**src/rtl/digit_entry_pkg.sv**
```systemverilog
// Shared types and helpers for the debounced digit-entry block:
// FSM state encoding, code constants and one-hot key decoding.
package digit_entry_pkg;

    localparam int unsigned NKEYS  = 10;
    localparam int unsigned CODE_W = 4;
    localparam int unsigned HCNT_W = 8;

    localparam logic [CODE_W-1:0] XS3_OFFSET = 4'd3;

    typedef enum logic [1:0] {
        ST_IDLE     = 2'd0,
        ST_DEBOUNCE = 2'd1,
        ST_HELD     = 2'd2
    } state_e;

    typedef struct packed {
        logic              vld;
        logic [CODE_W-1:0] digit;
    } key_info_t;

    // Digit index of the set bit; vld only when exactly one bit is set.
    function automatic key_info_t one_hot_to_digit(input logic [NKEYS-1:0] oh);
        key_info_t   r;
        int unsigned ones;
        r    = '0;
        ones = 0;
        for (int unsigned i = 0; i < NKEYS; i++) begin
            if (oh[i]) begin
                ones    = ones + 1;
                r.digit = CODE_W'(i);
            end
        end
        r.vld = (ones == 1);
        return r;
    endfunction

endpackage

```
**src/rtl/onehot_code_enc.sv**
```systemverilog
// Combinational one-hot key to 4-bit digit code (excess-3 or 8421 BCD).
module onehot_code_enc
    import digit_entry_pkg::*;
#(
    parameter int unsigned EXCESS3 = 1
) (
    input  logic [9:0] key_i,
    output logic [3:0] code_o,
    output logic       vld_o
);

    key_info_t info;

    always_comb begin
        info   = one_hot_to_digit(key_i);
        code_o = (EXCESS3 != 0) ? info.digit + XS3_OFFSET : info.digit;
        vld_o  = info.vld;
    end

endmodule

```
**src/rtl/digit_entry_xs3.sv**
```systemverilog
// Debounced keypad digit entry: accepts a one-hot key held for HOLD edges and
// shifts its code into an NDIG-deep buffer that a consumer drains with take.
module digit_entry_xs3
    import digit_entry_pkg::*;
#(
    parameter int unsigned NDIG    = 4,
    parameter int unsigned EXCESS3 = 1,
    parameter int unsigned HOLD    = 4
) (
    input  logic                        clk,
    input  logic                        rst_n,
    input  logic [9:0]                  entrada,
    input  logic                        clr,
    input  logic                        take,
    output logic [3:0]                  S,
    output logic [4*NDIG-1:0]           digits,
    output logic [$clog2(NDIG+1)-1:0]   count,
    output logic                        valid,
    output logic                        err
);

    localparam int unsigned DW = 4 * NDIG;
    localparam int unsigned CW = $clog2(NDIG + 1);

    state_e              state_q, state_d;
    logic [HCNT_W-1:0]   cnt_q, cnt_d;
    logic [NKEYS-1:0]    pat_q, pat_d;
    logic [3:0]          s_q, s_d;
    logic [DW-1:0]       digits_q, digits_d;
    logic [CW-1:0]       count_q, count_d;
    logic                valid_q, valid_d;
    logic                err_q, err_d;

    logic                fire_c;
    logic [3:0]          code_c;
    logic                code_vld_c;
    logic [HCNT_W-1:0]   cnt_inc_c;
    logic                take_eff_c;
    logic [CW-1:0]       base_count_c;
    logic [DW-1:0]       base_digits_c;

    onehot_code_enc #(
        .EXCESS3 (EXCESS3)
    ) u_enc (
        .key_i  (pat_q),
        .code_o (code_c),
        .vld_o  (code_vld_c)
    );

    // State and datapath registers
    always_ff @(posedge clk or negedge rst_n) begin
        if (!rst_n) begin
            state_q  <= ST_IDLE;
            cnt_q    <= '0;
            pat_q    <= '0;
            s_q      <= '0;
            digits_q <= '0;
            count_q  <= '0;
            valid_q  <= 1'b0;
            err_q    <= 1'b0;
        end else begin
            state_q  <= state_d;
            cnt_q    <= cnt_d;
            pat_q    <= pat_d;
            s_q      <= s_d;
            digits_q <= digits_d;
            count_q  <= count_d;
            valid_q  <= valid_d;
            err_q    <= err_d;
        end
    end

    // Debounce FSM: fire_c marks the edge on which the hold count completes
    always_comb begin
        state_d   = state_q;
        cnt_d     = cnt_q;
        pat_d     = pat_q;
        fire_c    = 1'b0;
        cnt_inc_c = cnt_q + HCNT_W'(1);
        case (state_q)
            ST_IDLE: begin
                if (entrada != '0) begin
                    state_d = ST_DEBOUNCE;
                    cnt_d   = HCNT_W'(1);
                    pat_d   = entrada;
                end
            end
            ST_DEBOUNCE: begin
                if (entrada == '0) begin
                    state_d = ST_IDLE;
                    cnt_d   = '0;
                    pat_d   = '0;
                end else if (entrada == pat_q) begin
                    cnt_d = cnt_inc_c;
                    if (cnt_inc_c == HCNT_W'(HOLD)) begin
                        fire_c  = 1'b1;
                        state_d = ST_HELD;
                    end
                end else begin
                    cnt_d = HCNT_W'(1);
                    pat_d = entrada;
                end
            end
            ST_HELD: begin
                if (entrada == '0) begin
                    state_d = ST_IDLE;
                    cnt_d   = '0;
                    pat_d   = '0;
                end
            end
            default: begin
                state_d = ST_IDLE;
                cnt_d   = '0;
                pat_d   = '0;
            end
        endcase
        if (clr) begin
            state_d = (entrada != '0) ? ST_HELD : ST_IDLE;
            cnt_d   = '0;
            pat_d   = '0;
        end
    end

    // Buffer update; take is applied before a same-edge acceptance
    always_comb begin
        take_eff_c    = take && valid_q;
        base_count_c  = take_eff_c ? '0 : count_q;
        base_digits_c = take_eff_c ? '0 : digits_q;
        s_d           = s_q;
        digits_d      = base_digits_c;
        count_d       = base_count_c;
        err_d         = 1'b0;
        if (clr) begin
            s_d      = '0;
            digits_d = '0;
            count_d  = '0;
        end else if (fire_c) begin
            if (!code_vld_c || base_count_c == CW'(NDIG)) begin
                err_d = 1'b1;
            end else begin
                for (int i = int'(NDIG) - 1; i > 0; i--) begin
                    digits_d[4*i +: 4] = base_digits_c[4*(i-1) +: 4];
                end
                digits_d[3:0] = code_c;
                s_d           = code_c;
                count_d       = base_count_c + CW'(1);
            end
        end
        valid_d = (count_d == CW'(NDIG));
    end

    assign S      = s_q;
    assign digits = digits_q;
    assign count  = count_q;
    assign valid  = valid_q;
    assign err    = err_q;

endmodule

```
**config.mk**
```make
export PLATFORM = asap7
export DESIGN_NAME = digit_entry_xs3
export DESIGN_NICKNAME = d
export VERILOG_FILES = /design/src/rtl/digit_entry_pkg.sv /design/src/rtl/onehot_code_enc.sv /design/src/rtl/digit_entry_xs3.sv
export SDC_FILE = /design/constraint.sdc
export NUM_CORES = 1
export LEC_CHECK = 0
export ABC_AREA = 1
export BUFFER_PORTS_ARGS = -buffer_cell BUFx2_ASAP7_75t_R
export CAP_MARGIN = 20
export CORE_UTILIZATION = 64
export CORNER = TC
export DETAILED_ROUTE_END_ITERATION = 16
export PLACE_DENSITY_LB_ADDON = 0.12
export SLEW_MARGIN = 20
export SYNTH_ARGS = -nofsm -noshare
export SYNTH_HDL_FRONTEND = slang
export SYNTH_SLANG_ARGS = --single-unit
```
**constraint.sdc**
```tcl
# times in ps, capacitances in fF
create_clock -name clk -period 493 [get_ports clk]
set_clock_uncertainty 5 [all_clocks]
set_input_delay 49.3 -clock clk [delete_from_list [all_inputs] [get_ports clk]]
set_output_delay 49.3 -clock clk [all_outputs]
set_load 3 [all_outputs]
```
==> results of run 1 <==
==> final cells by class <==
class / instances / area (um2)
clock buffers: 7 / 0.7436
well taps: 62 / 1.808
clock inverters: 1 / 0.1021
multi-input cells: 241 / 25.73
repair buffers: 41 / 3.033
inverters: 66 / 2.989
fillers: 409 / 17.98
tie cells: 45 / 1.968
flip-flops and latches: 45 / 17.06
==> metrics by stage <==
stage	utilization, %	cells	hold slack [ps]
6_report	74.83	508	7.926
5_1_grt	74.83	508	4.634
4_1_cts	74.83	508	6.968
3_5_place_dp	73.64	500	51.13
3_3_place_gp	73.64	500	50.67
2_1_floorplan	-	411	23.14
==> path summary, 6_finish.rpt <==
path / start / slack, ps / depth (start not counted) / end
setup / recovery: pat_q[6] / 85 / 13 / valid
hold / removal: entrada[0] / 8 / 3 / pat_q[0]
setup reg to reg: pat_q[6] / 85 / 13 / valid
hold reg to reg: cnt_q[5] / 48 / 1 / cnt_q[5]
max in group asynchronous: rst_n / 418 / 1 / S[0]
min in group asynchronous: rst_n / 15 / 1 / cnt_q[2]
==> power by group through the flow <==
stage / logic (W) / clock network [W] / registers (W)
global route: 0.000143 / 0.0000663 / 0.0000860
detailed placement: 0.000136 / 0 / 0.0000879
global placement: 0.000135 / 0 / 0.0000876
finish: 0.000136 / 0.0000632 / 0.0000854
CTS: 0.000136 / 0.0000638 / 0.0000853
floorplan: 0.000130 / 0 / 0.0000825
==> layer usage <==
metal | wire length, um | part of all wire, %
M2 | 284 | 35
M4 | 75 | 9.3
M5 | 19 | 2.4
M6 | 0 | 0
M3 | 427 | 53
M7 | 0 | 0
==> cell usage in the layout (no fill, tap or decap), types with 2 or more instances in the layout <==
cell type,n
NOR2x2,4
AND3x1,15
AOI21x1,15
XNOR2x2,3
INVx2,5
NAND2x2,6
BUFx2,43
OA211x2,10
AO21x1,30
INVx1,60
OA21x2,12
DFFASRHQNx1,45
NOR2x1,32
XOR2x2,10
AND4x1,9
OR2x2,2
AND2x2,25
OAI21x1,12
OAI22x1,2
NAND3x2,2
AOI22x1,2
NAND3x1,9
NOR3x1,2
NAND2x1,32
BUFx3,3
TIEHIx1,45
==> logic make-up after synthesis <==
logic type / after synthesis
xor gates and xnor gates: 14
DFF: 45
AOI/OAI and AO/OA: 87
other: 1
buffers and inverters: 80
and+or+nand+nor: 140
==> cells in the mapped netlist (7+ instances only) <==
cell | n | area share [%]
INVx1 | 60 | 5.5
DFFASRHQNx1 | 45 | 36
NAND2x1 | 32 | 5.9
NOR2x1 | 32 | 5.9
AO21x1 | 30 | 5.5
AND2x2 | 25 | 4.6
AND3x1 | 15 | 2.8
AOI21x1 | 15 | 3.7
OA21x2 | 12 | 2.6
OAI21x1 | 12 | 3.0
OA211x2 | 10 | 2.5
XOR2x2 | 10 | 3.4
AND4x1 | 9 | 1.9
NAND3x1 | 9 | 3.0
BUFx6f | 7 | 2.2
==> tightest hold or removal path: stages <==
cell and delay (ps):
BUFx2 19, NAND2x1 14, OAI21x1 10
==> sequential cells by signal (all words and copies together) (netlist names) <==
register,cells
pat_q,10
digits,16
cnt_q,8
valid,1
state_q,2
err,1
count,3
S,4
==> metrics, run 1 <==
maxcap violations 0; Compound-Gate Fraction of Synth Area 19.56%; TritonRoute pass-1 iters 3; status complete, no violations; antenna-violating nets left 0; post-DP HPWL 637 um; slew margin rel. 36.51%; DRC 0; Distinct cells, synth 35; Setup TNS Final 0 ps; die area 112.5 um2; GRT M2 Usage 20.18%; FP Rows 31; Flop pwr share a little under a third; WL/cell 1.589 um; post-layout min period around 410 ps; total power 0.0002849 W; Vias/cell 6.305; Hold Path Class input pin to flop; switching pwr 0.0001265 W; RSZ-0062 raised after global routing no; Lkg Pwr 40.03 nW; CTS max path bufs 2; syn_area_per_cell about 0.13 um2; GPL Wtd Cong 0.5618; GR Overflow Total 0; TritonCTS buffer count 5; post-CTS sizing 0; WS Path Type flop to flop; Root Buffer BUFx2; Diodes inserted 0; share of layout cells above drive strength 1 29.15%; first-pass GRT wire length 1373 um; GRT busiest layer M3; largest net degree at the start of global routing 46; final non-filler cell area 53.44 um2; vias in the first global route 3143; hold_buf cts 0; XOR/XNOR share of the synthesized area 4.768%; Place WS 93.56 ps; sequential share of the synthesized area 35.99%; H-tree depth 2; Final Hold Fails 0; simple-gate portion of the synthesized area ~30%; Adder-Cell Fraction of Synth Area 0%; Crit path arrival time 445 ps; final wirelength 807 um; CP Capture Type flop; Final period util a little over 80%; worst vdd rail ir drop 1479 uV; Clock Latency Late Sink 57 ps; M4 GRT Util 2.431%; Max Fclk 2.454 GHz; post-synthesis cell count 367; Buf/Inv on CP 0; Critical Path RT 530 ps; clock share of power 22.2%; Logic pwr share 47.8%; Chip Height 10.61 um; GRT Total Usage 9.358%; post-layout net count approximately 460; #FFs+latches synth 45; Cell Int Power 0.0001583 W; die width 10.61 um; core area a little over 70 um2; pwr/cell area 5331 mW/mm2; clock sink total 45; area grow syn2layout 12.73%; routing usage on M3 20.51%; CP top delay family simple AND/OR/NAND/NOR gates; slowest stage delay, CP 106 ps; routed via count 3203; setup ws final about 85 ps; Cell Chain, Critical Path AND2x2 -> NOR2x1 -> NAND2x1 -> NOR2x1 -> NAND3x2 -> NOR2x1 -> NAND2x1 -> NOR2x2 -> NAND2x2 -> AOI21x1 -> NAND2x1 -> OAI21x1 -> NOR2x2; Startpoint Class flop; post-CTS setup buffers 0; I/O Buffers 38; Post-synth ARST share 100.0%; DRT iter0 DRCs 58; worst-path fanout max 19; main flop type after synthesis DFFASRHQNx1; initial core utilization 66.37%; Final Max Tran Viols 0; Post-DP Area 52.59 um2; largest family of logic cells by synthesized area simple AND/OR/NAND/NOR gates; Ports 39; Clock transition at path regs 42 ps; Sw Share about 44%; CTS tree built; Mapped Area 47.40 um2; CP max-delay cell DFFASRHQNx1; number of warnings issued by yosys 1; number of setup violations in the final report 0; worst slew pin tran 203.2 ps
No activity file was read; power rests on OpenSTA's default activity.
==> run 2, diff against run 1 <==
--- a/config.mk
+++ b/config.mk
@@ -8,7 +8,7 @@
 export ABC_AREA = 1
 export BUFFER_PORTS_ARGS = -buffer_cell BUFx2_ASAP7_75t_R
 export CAP_MARGIN = 20
-export CORE_UTILIZATION = 64
+export CORE_UTILIZATION = 60
 export CORNER = TC
 export DETAILED_ROUTE_END_ITERATION = 16
 export PLACE_DENSITY_LB_ADDON = 0.12
==> constraint.sdc (replaced) <==
# times in ps, capacitances in fF
create_clock -name clk -period 390 [get_ports clk]
set_clock_uncertainty 5 [all_clocks]
set_input_delay 39 -clock clk [delete_from_list [all_inputs] [get_ports clk]]
set_output_delay 39 -clock clk [all_outputs]
set_load 3 [all_outputs]
==> run 2 against run 1 <==
Compared with the run above:
- critical path depth shrank 3
- sequential power up 23%
- register-to-register slack got worse by 76 ps
- sequential cell count unchanged
- cell count increased by 3.3%
- die area up 5.4%
- setup slack worse by 76 ps
- non-clock buffer count up 15
- critical endpoint is now digits[6]
- largest cell class unchanged
- highest routed layer unchanged
==> metrics, run 2 (synthesized netlist as in run 1, its figures left out) <==
status complete, no violations (unchanged); final non-filler cell area 54.62 um2 (was 53.44 um2); H-tree depth 2 (unchanged); CTS tree built (unchanged); first-pass GRT wire length 1354 um (was 1373 um); worst slew pin tran 199.5 ps (was 203.2 ps); CTS max path bufs 2 (unchanged); share of layout cells above drive strength 1 31.67% (was 29.15%); Cell Int Power 0.0001894 W (was 0.0001583 W); slowest stage delay, CP 94 ps (was 106 ps); Hold Path Class input pin to async pin (was input pin to flop); Clock transition at path regs 46 ps (was 42 ps); Sw Share 46.47% (was 44.41%); TritonRoute pass-1 iters 3 (unchanged); die width 10.89 um (was 10.61 um); Post-DP Area 53.35 um2 (was 52.59 um2); Cell Chain, Critical Path XOR2x2 -> NAND2x1 -> NOR2x1 -> NAND3x2 -> NOR2x1 -> NAND3x1 -> NOR2x2 -> BUFx3 -> NAND2x1 -> OA211x2 (was AND2x2 -> NOR2x1 -> NAND2x1 -> NOR2x1 -> NAND3x2 -> NOR2x1 -> NAND2x1 -> NOR2x2 -> NAND2x2 -> AOI21x1 -> NAND2x1 -> OAI21x1 -> NOR2x2); total power 0.0003538 W (was 0.0002849 W); # fillers 457 (was 409); Clock Latency Late Sink 58 ps (was 57 ps); maxcap violations 0 (unchanged); largest net degree at the start of global routing 46 (unchanged); Flop pwr share 29.7% (was 30.0%); Root Buffer BUFx2 (unchanged); number of setup violations in the final report 0 (unchanged); Critical Path RT 427 ps (was 530 ps); slew margin rel. 37.66% (was 36.51%); DRT iter0 DRCs 33 (was 58); vias in the first global route 3001 (was 3143); switching pwr 0.0001644 W (was 0.0001265 W); setup ws final 9.591 ps (was 85.42 ps); FP Rows 32 (was 31); CP top delay family simple AND/OR/NAND/NOR gates (unchanged); area grow syn2layout 15.23% (was 12.73%); DR WL M3 423 um (was 427 um); Final Hold Fails 0 (unchanged); initial core utilization 61.95% (was 66.37%); DRC 0 (unchanged); Vias/cell 6.181 (was 6.305); TritonCTS buffer count 5 (unchanged); Ports 39 (unchanged); Largest register FFs 16 (unchanged); GPL Wtd Cong 0.5571 (was 0.5618); Final Max Tran Viols 0 (unchanged); commonest cells after routing, fill and taps aside 60 x INVx1, 45 x DFFASRHQNx1, 45 x TIEHIx1, 45 x BUFx2, 32 x NOR2x1 (was 60 x INVx1, 45 x DFFASRHQNx1, 45 x TIEHIx1, 43 x BUFx2); clock share of power 18.4% (was 22.2%); post-DP HPWL 632.9 um (was 637 um); Startpoint Class flop (unchanged); Max Fclk 2.629 GHz (was 2.454 GHz); GR Overflow Total 0 (unchanged); Final period util 97.54% (was 82.67%); Crit path arrival time 417 ps (was 445 ps); Buf/Inv on CP 1 (was 0); Chip Height 10.89 um (was 10.61 um); core area 76.52 um2 (was 71.41 um2); Setup TNS Final 0 ps (unchanged); DR WL M4 58 um (was 75 um); top sig layer M5 (unchanged); pwr/cell area 6479 mW/mm2 (was 5331 mW/mm2); post-layout min period 380.4 ps (was 407.6 ps); worst vdd rail ir drop 2225 uV (was 1479 uV); WL/cell 1.533 um (was 1.589 um); routed via count 3245 (was 3203); I/O Buffers 38 (unchanged); Lkg Pwr 42.11 nW (was 40.03 nW); post-layout net count 474 (was 459); RSZ-0062 raised after global routing no (unchanged); clock sink total 45 (unchanged); antenna-violating nets left 0 (unchanged); M2 Routed Length 304 um (was 284 um); Logic pwr share 51.9% (was 47.8%); CP Capture Type flop (unchanged); CP max-delay cell DFFASRHQNx1 (unchanged); commonest non-fill, non-tap cell in the layout INVx1 (unchanged); final wirelength 805 um (was 807 um); worst-path fanout max 10 (was 19); GRT Total Usage 8.573% (was 9.358%); Place WS 16.56 ps (was 93.56 ps); Diodes inserted 0 (unchanged); WS Path Type flop to flop (unchanged); die area 118.5 um2 (was 112.5 um2)
-- run 2: changes by cell type in the layout (fill, tap and decap cells not counted), sizes merged --
cell  before  now
INV       67   69
BUF       48   61
-- run 2: area by class of cell --
type                            instances  area [um2]  share of cell area [%]
Sequential cell                        45       17.06                   31.23
Multi-Input combinational cell        241       25.79                   47.22
Clock buffer                            5      0.3645                  0.6674
Tap cell                               64       1.866                   3.417
Timing Repair Buffer                   56       4.316                   7.902
Clock inverter                          3      0.2624                  0.4805
Tie cell                               45       1.968                   3.604
Inverter                               66       2.989                   5.473
-- run 2: through the flow --
stage	hold slack [ps]	std cells	utilization, %
floorplan	12.84	411	-
global placement	50.71	510	69.72
detailed placement	51.57	510	69.72
CTS	4.122	520	70.73
global route	3.772	525	71.38
finish	4.107	525	71.38
-- run 2: routing by layer --
metal | track usage, % | vias up
M1 | - | 1312
M2 | 19.45 | 1777
M3 | 17.95 | 137
M4 | 2.207 | 19
M5 | 2.014 | 0
M6 | 0 | 0
M7 | 0 | -
-- run 2: timing repair --
item	CTS	global route
gates resized for setup	0	1
endpoints found under the hold margin	2	0
hold buffers	2	0
setup buffers	0	5
setup endpoints to repair	0	6
-- run 2: path summary, 6_finish.rpt --
path | from | end | slack [ps] | cells past startpoint
max | pat_q[4] | digits[6] | 10 | 10
min | rst_n | cnt_q[2] | 4 | 1
max reg2reg | pat_q[4] | digits[6] | 10 | 10
min reg2reg | cnt_q[5] | cnt_q[5] | 49 | 1
max in group asynchronous | rst_n | S[2] | 328 | 1
min in group clk | entrada[1] | pat_q[1] | 5 | 3
-- run 2: power groups by stage --
stage / sequential [W] / clock (W) / combinational (W)
after global routing: 0.000106 / 0.0000696 / 0.000193
after global placement: 0.000108 / 0 / 0.000178
final: 0.000105 / 0.0000652 / 0.000184
after detailed placement: 0.000108 / 0 / 0.000180
after floorplan: 0.000104 / 0 / 0.000164
after CTS: 0.000105 / 0.0000663 / 0.000181
-- run 2: worst reg2reg max path: stages, from the launching register on --
cell	delay, ps
DFFASRHQNx1	94
XOR2x2	44
NAND2x1	14
NOR2x1	19
NAND3x2	24
NOR2x1	22
NAND3x1	29
NOR2x2	33
BUFx3	39
NAND2x1	14
OA211x2	28
